<file path="src/rtl/count_alarm_pkg.sv">
// Shared types and default widths for the count_alarm block.
package count_alarm_pkg;

    localparam int WIDTH  = 32;
    localparam int FCNT_W = 16;

    typedef enum logic {
        ALARM_IDLE  = 1'b0,
        ALARM_ARMED = 1'b1
    } alarm_state_e;

endpackage

</file>
<file path="src/rtl/count_reached.sv">
// Wrap-aware "count has reached target" compare: the target counts as reached
// when it lies at most 2^(W-1)-1 behind count, modulo 2^W.
module count_reached #(
    parameter int W = 32
) (
    input  logic [W-1:0] count,
    input  logic [W-1:0] target,
    output logic         hit
);

    logic [W-1:0] diff;

    always_comb begin
        diff = count - target;
        hit  = ~diff[W-1];
    end

endmodule

</file>
<file path="src/rtl/count_alarm.sv">
// Programmable one-shot / periodic alarm on a free-running counter. It emits a
// registered single-cycle pulse per fire and keeps a saturating fire count.
module count_alarm #(
    parameter int WIDTH  = count_alarm_pkg::WIDTH,
    parameter int FCNT_W = count_alarm_pkg::FCNT_W
) (
    input  logic              clk,
    input  logic              rst,
    input  logic [WIDTH-1:0]  count,
    input  logic              cfg_valid,
    output logic              cfg_ready,
    input  logic [WIDTH-1:0]  cfg_target,
    input  logic [WIDTH-1:0]  cfg_period,
    input  logic              cancel,
    output logic              alarm,
    output logic              armed,
    output logic [FCNT_W-1:0] fire_cnt,
    output logic              overrun
);

    import count_alarm_pkg::*;

    alarm_state_e      state_q, state_d;
    logic [WIDTH-1:0]  target_q, target_d;
    logic [WIDTH-1:0]  period_q, period_d;
    logic              alarm_q, alarm_d;
    logic [FCNT_W-1:0] fire_cnt_q, fire_cnt_d;
    logic              overrun_q, overrun_d;

    logic [WIDTH-1:0]  reload_target;
    logic              hit;
    logic              reload_hit;

    assign reload_target = target_q + period_q;

    count_reached #(.W(WIDTH)) u_hit (
        .count  (count),
        .target (target_q),
        .hit    (hit)
    );

    // Checks whether the reloaded target is already behind the current count.
    count_reached #(.W(WIDTH)) u_reload_hit (
        .count  (count),
        .target (reload_target),
        .hit    (reload_hit)
    );

    always_comb begin
        state_d    = state_q;
        target_d   = target_q;
        period_d   = period_q;
        alarm_d    = 1'b0;
        fire_cnt_d = fire_cnt_q;
        overrun_d  = overrun_q;

        unique case (state_q)
            ALARM_IDLE: begin
                if (cfg_valid) begin
                    state_d    = ALARM_ARMED;
                    target_d   = cfg_target;
                    period_d   = cfg_period;
                    fire_cnt_d = '0;
                    overrun_d  = 1'b0;
                end
            end
            ALARM_ARMED: begin
                // cancel takes priority over a hit sampled on the same edge
                if (cancel) begin
                    state_d = ALARM_IDLE;
                end else if (hit) begin
                    alarm_d = 1'b1;
                    if (fire_cnt_q != {FCNT_W{1'b1}}) begin
                        fire_cnt_d = fire_cnt_q + FCNT_W'(1);
                    end
                    if (period_q == '0) begin
                        state_d = ALARM_IDLE;
                    end else begin
                        target_d = reload_target;
                        if (reload_hit) begin
                            overrun_d = 1'b1;
                        end
                    end
                end
            end
            default: state_d = ALARM_IDLE;
        endcase
    end

    always_ff @(posedge clk) begin
        if (!rst) begin
            state_q    <= ALARM_IDLE;
            target_q   <= '0;
            period_q   <= '0;
            alarm_q    <= 1'b0;
            fire_cnt_q <= '0;
            overrun_q  <= 1'b0;
        end else begin
            state_q    <= state_d;
            target_q   <= target_d;
            period_q   <= period_d;
            alarm_q    <= alarm_d;
            fire_cnt_q <= fire_cnt_d;
            overrun_q  <= overrun_d;
        end
    end

    assign cfg_ready = (state_q == ALARM_IDLE);
    assign armed     = (state_q == ALARM_ARMED);
    assign alarm     = alarm_q;
    assign fire_cnt  = fire_cnt_q;
    assign overrun   = overrun_q;

endmodule

</file>
<file path="config.mk">
export PLATFORM = ihp-sg13g2
export DESIGN_NAME = count_alarm
export DESIGN_NICKNAME = d
export VERILOG_FILES = /design/src/rtl/count_alarm_pkg.sv /design/src/rtl/count_reached.sv /design/src/rtl/count_alarm.sv
export SDC_FILE = /design/constraint.sdc
export NUM_CORES = 1
export LEC_CHECK = 0
export ABC_AREA = 0
export BUFFER_PORTS_ARGS = -buffer_cell sg13g2_buf_2
export CAP_MARGIN = 10
export CORE_MARGIN = 17
export CORE_UTILIZATION = 60
export DETAILED_ROUTE_END_ITERATION = 16
export PLACE_DENSITY = 0.85
export SYNTH_ARGS = -nofsm -noshare
export SYNTH_HDL_FRONTEND = slang
export SYNTH_SLANG_ARGS = --single-unit
export TNS_END_PERCENT = 100
</file>
<file path="constraint.sdc">
create_clock -name clk -period 4.3 [get_ports clk]
set_input_delay 0.86 -clock clk [delete_from_list [all_inputs] [get_ports clk]]
set_output_delay 0.86 -clock clk [all_outputs]
set_load 0.005 [all_outputs]
</file>
After elaboration in Yosys (flattened, before gate mapping)
Cells that the tools add are included.

Register bits after elaboration: 83. Bits in latches: 0. Memory bits (writable): 0. Memory bits (read-only): 0. Input bits: 100. Output and inout port bits: 20. Word-level logic and storage cells: 47. Memories kept: 0.

$add $sub $neg: 4. Multipliers: 0. Divide/modulo/power cells: 0. $lt $le $gt $ge: 0. Eq/ne operators: 7. Shifts and indexed selects: 0. Mux-type cells: 22. Bitwise gates (word level): 2. Reduce and logical (&&, ||, !) cells: 6.

Operators with widths (number): $mux 32 (4); $mux 16 (4); $pmux 32 s2 (1); $sub 32x32->32 (2); $add 32x32->32 (1); $logic_not 32->1 (1); $pmux 16 s2 (1); $add 16x1->16 const B (1); $ne 16x16->1 const B (1); $mux 1 (10); $ne 2x2->1 const B (5); $reduce_and 4->1 (2); $reduce_and 5->1 (1); $pmux 1 s2 (2); $reduce_or 3->1 (1); $ne 2x1->1 const B (1); $not 1->1 (2); $reduce_and 2->1 (1).

Longest topological paths before layout
Depth in word-level cells: 7. Depth in mapped cells: 25. Gate-level depth less buffers: 20.

Hierarchy
From an unflattened synthesis, not the netlist that was laid out.

Cells, all modules: 1040. Area total of the unflattened synthesis: 13464.0 sq um.

Modules (own cells, without submodules): count_alarm (instances 1, cells an instance 808, area an instance 11130.8 sq um, seq. area each 4066.1 sq um); count_reached (instances 2, cells an instance 116, area an instance 1166.6 sq um, seq. area each 0.0 sq um).

Worst setup path after synthesis
No wires, ideal clock.

Kind: reg2reg. Start point: register target_q[0]. End point: register overrun_q (netlist: overrun). Setup time: 0.128 ns. Data arrival time: 3.130 ns. Required time: 4.172 ns. Path slack: 1.042 ns. Cell stages (with the launch flop): 25. Buffers on the path: 4. Period minus slack after synthesis: 3.258 ns. Cell sequence: dfrbpq_1 > buf_16 > a22oi_1 > o21ai_1 > a221oi_1 > or4_1 > buf_8 > a21o_2 > nand4_1 > buf_4 > nand4_1 > nand4_1 > nor4_2 > nor4_1 > nor4_2 > nand3_1 > buf_4 > xnor2_1 > nand2_2 > nand3_1 > nor4_1 > nor4_1 > nor4_2 > mux2_1 > o21ai_1.

Word-level cells in the longest chain between the ends: 4. Elaborated cells on any way between the ends: 6. Classes of those cells: 3 x add/sub; 2 x eq/ne; 1 x reduce/logical.

RTL lines: from (decl) (RTL line count_alarm.sv:24) `logic [WIDTH-1:0] target_q, target_d;`; from (signal assigned) (RTL line count_alarm.sv:100) `target_q <= target_d;`; $add 32x32->32 (RTL line count_alarm.sv:34) `assign reload_target = target_q + period_q;`; $sub 32x32->32 (RTL line count_reached.sv:14) `diff = count - target;`; $ne 2x2->1 (no line); $reduce_and 5->1 (no line) (*); to (signal assigned) (RTL line count_alarm.sv:104) `overrun_q <= overrun_d;`; to (decl) (RTL line count_alarm.sv:28) `logic overrun_q, overrun_d;`.

Every way passes the cells marked *; elsewhere a longest branch is shown, timed or not. A chain may end at the register's enable or synchronous reset.

Worst setup path in the final report
Same ends and word-level chain as after synthesis.

==> impl_results.md <==
- Outcome: finished, violations left
- Failing checks: max-fanout violations
- Peak supply drop: 2.974 mV
- Setup TNS: 0 ns
- Count leader, synth: nand2_1
- Port Buffers: 119
- Inst Count DP: 1265
- Placer Congestion: 0.5381
- Yosys reg bits: 83
- Final HPWL from detailed placement: 24.71 mm
- Clock transition at path regs: 0.03 ns
- Final-report setup violation count: 0
- Cell Area, Synth: 14010 µm²
- CTS sink count: 83
- Top cells by area, synth: dfrbpq_1 29%, nand2_1 7.4%, a21oi_1 7.1%
- Gr ovfl total: 0
- Routed Antenna Nets: 0
- Total GRT Usage: 11.84%
- Kind of critical path: flip-flop to flip-flop
- Max FO, Critical Path: 7
- # diodes: 0
- Crit path time final: 3.973 ns
- Post-Place Cell Area: 14930 µm²
- Max-cap viol count: 0
- DRC Markers: 0
- Tap cells: 0
- Share of the yosys chip area belonging to registers: 29.02%
- H-tree Lvls: 4
- Synth warn: 1
- Starting Density: 62.48%
- Final worst-path cycle share: 92.40%
- Routed wl Metal4: 1.856 mm
- DR WL Metal3: 13.22 mm
- Pleak: 0.4887 µW
- Initial DRC count: 534
- Finished Layout Cells: 1295
- Max-fanout violation count: 1
- Share of cells above drive strength 1: 11.66%
- Worst EP required: 4.47 ns
- Post-synth top cells: 143 x nand2_1, 109 x a21oi_1, 105 x nor2_1
- Die H: 186.8 µm
- PostCTS Resize Cnt: 0
- Netlist cell types: 39
- Crit-path slowest cell: nor4_2
- Clk_skew: 0.004523 ns
- Routed wire length: 30.72 mm
- Relative slew margins: 85.55%
- Metal2 WL: 15.58 mm
- Hold Crit Class: flip-flop to flip-flop
- Area growth syn-to-layout: 12.38%
- Syn Inst Count: 1112
- Worst skew pair latency: 0.30 ns
- Largest net degree at the start of global routing: 17
- RSZ-0062 raised after global routing: no
- Mean Syn Cell Area: 12.60 µm²
- Cell area after layout: 15750 µm²
- Fin nets: 1384
- CTS Hold Bufs: 0
- Via density: 6.234
- Crit end category: flip-flop
- Worst setup SP type: flip-flop
- Maximum number of buffers from clock root to sink: 2
- CTS Buf Count: 17
- DR WL/cell: 23.72 µm
- CP arrival: 4.14 ns
- Top-area cell type share of the netlist area: 29.02%
- Pwr Density: 151.1 nW/µm²
- TritonCTS clock tree: built
- Max incr delay on CP: 0.32 ns
- Initial antenna violation count: 0
- Hold WS: 0.3003 ns
- First-pass DRT Iterations: 5
- Final hold violation count: 0
- Routed vias: 8073
- CTS root buf: buf_8
- First-pass GRT wire length: 48.09 mm
- Chip Width: 186.8 µm
- Die area: 34910 µm²
- Core Footprint: 22430 µm²
- Most used flip-flop cell after synthesis: dfrbpq_1
- IO Pins: 120
- FP Rows: 39
- Fill count: 1176
- Fin. max-slew vios: 0
- Synth area leader: dfrbpq_1
- Vias in the first global route: 7672
- Worst Tran Pin Value: 0.3623 ns
- CP Cell Sequence: a22oi_1 > o21ai_1 > a221oi_1 > or4_1 > a21o_2 > nand4_1 > nand4_1 > nand4_1 > nor4_2 > nor4_1 > nor4_2 > nand3_1 > xnor2_1 > nand2_2 > nand3_1 > nor4_1 > nor4_1 > nor4_2 > mux2_1 > o21ai_1
- Setup Buffers After CTS: 0
- FMAX: 0.2517 GHz
[placed cells by master, fill, tap and decap left out, drive strengths merged, types with 30 or more instances in the layout]
| master | instances |
|---|---|
| xnor2 | 51 |
| tiehi | 83 |
| buf | 196 |
| nand3 | 30 |
| a22oi | 30 |
| nand2b | 32 |
| o21ai | 103 |
| nor2 | 105 |
| a21oi | 110 |
| dfrbpq | 83 |
| nand2 | 144 |
| a221oi | 31 |
| inv | 67 |
| and2 | 33 |
[flip-flops by register name, summed over array words and instances (netlist names)]
name / count
overrun: 1
armed: 1
period_q: 32
fire_cnt: 16
alarm: 1
target_q: 32
[path summary, 6_finish.rpt]
check,startpoint,end,slack (ns),cells after the start
worst max-delay path,target_q[0],overrun,0.33,20
worst min-delay path,period_q[12],period_q[12],0.30,2
worst max register to register,target_q[0],overrun,0.33,20
worst min register to register,period_q[12],period_q[12],0.30,2
[per-stage QoR]
stage / total power [µW] / utilization (%) / setup slack (ns)
3_3_place_gp: 1532 / 66.55 / 0.6167
3_5_place_dp: 1542 / 66.55 / 0.4528
5_1_grt: 2472 / 70.21 / 0.01430
4_1_cts: 2383 / 70.21 / 0.4294
6_report: 2379 / 70.21 / 0.3268
2_1_floorplan: 1453 / - / 1.042
[power breakdown]
group / switching (µW) / total [µW] / internal, µW
logic: 242 / 403 / 161
registers: 44.4 / 1140 / 1100
clock network: 268 / 834 / 566
total: 554 / 2380 / 1820
[kinds of logic after synthesis]
| logic type | count (synthesis) | synth area share, % |
|---|---|---|
| XOR/XNOR | 72 | 7.458 |
| AND/OR/NAND/NOR | 494 | 30.95 |
| flip-flops | 83 | 29.02 |
| buffers and inverters | 162 | 10.64 |
| AO/OA/AOI/OAI | 296 | 21.37 |
| other | 1 | 0.05179 |
| multiplexers | 4 | 0.5179 |
[per-layer routing]
metal,track usage [%],up-vias,share of wire [%]
Metal3,18.19,335,43
Metal1,-,4149,-
Metal2,30.24,3579,51
Metal4,0.2695,10,6.0
Metal5,0,-,0.21
[final cells by class]
class                           instances  area, µm²  area share [%]
Clock buffer                           17      749.3           4.758
Clock inverter                         13      70.76          0.4493
Inverter                               54      293.9           1.866
Multi-Input combinational cell        866       8450           53.65
Sequential cell                        83       4066           25.82
Tie cell                               83      602.4           3.825
Timing Repair Buffer                  179       1517           9.631
[worst max-delay path: cells and delay by family (launching register included)]
family	cells	cell delay [ns]
mux	1	0.20
xor+xnor	1	0.21
flops	1	0.23
compound gates	5	0.78
simple gates	13	2.43
(Power assumes the default switching activity.)
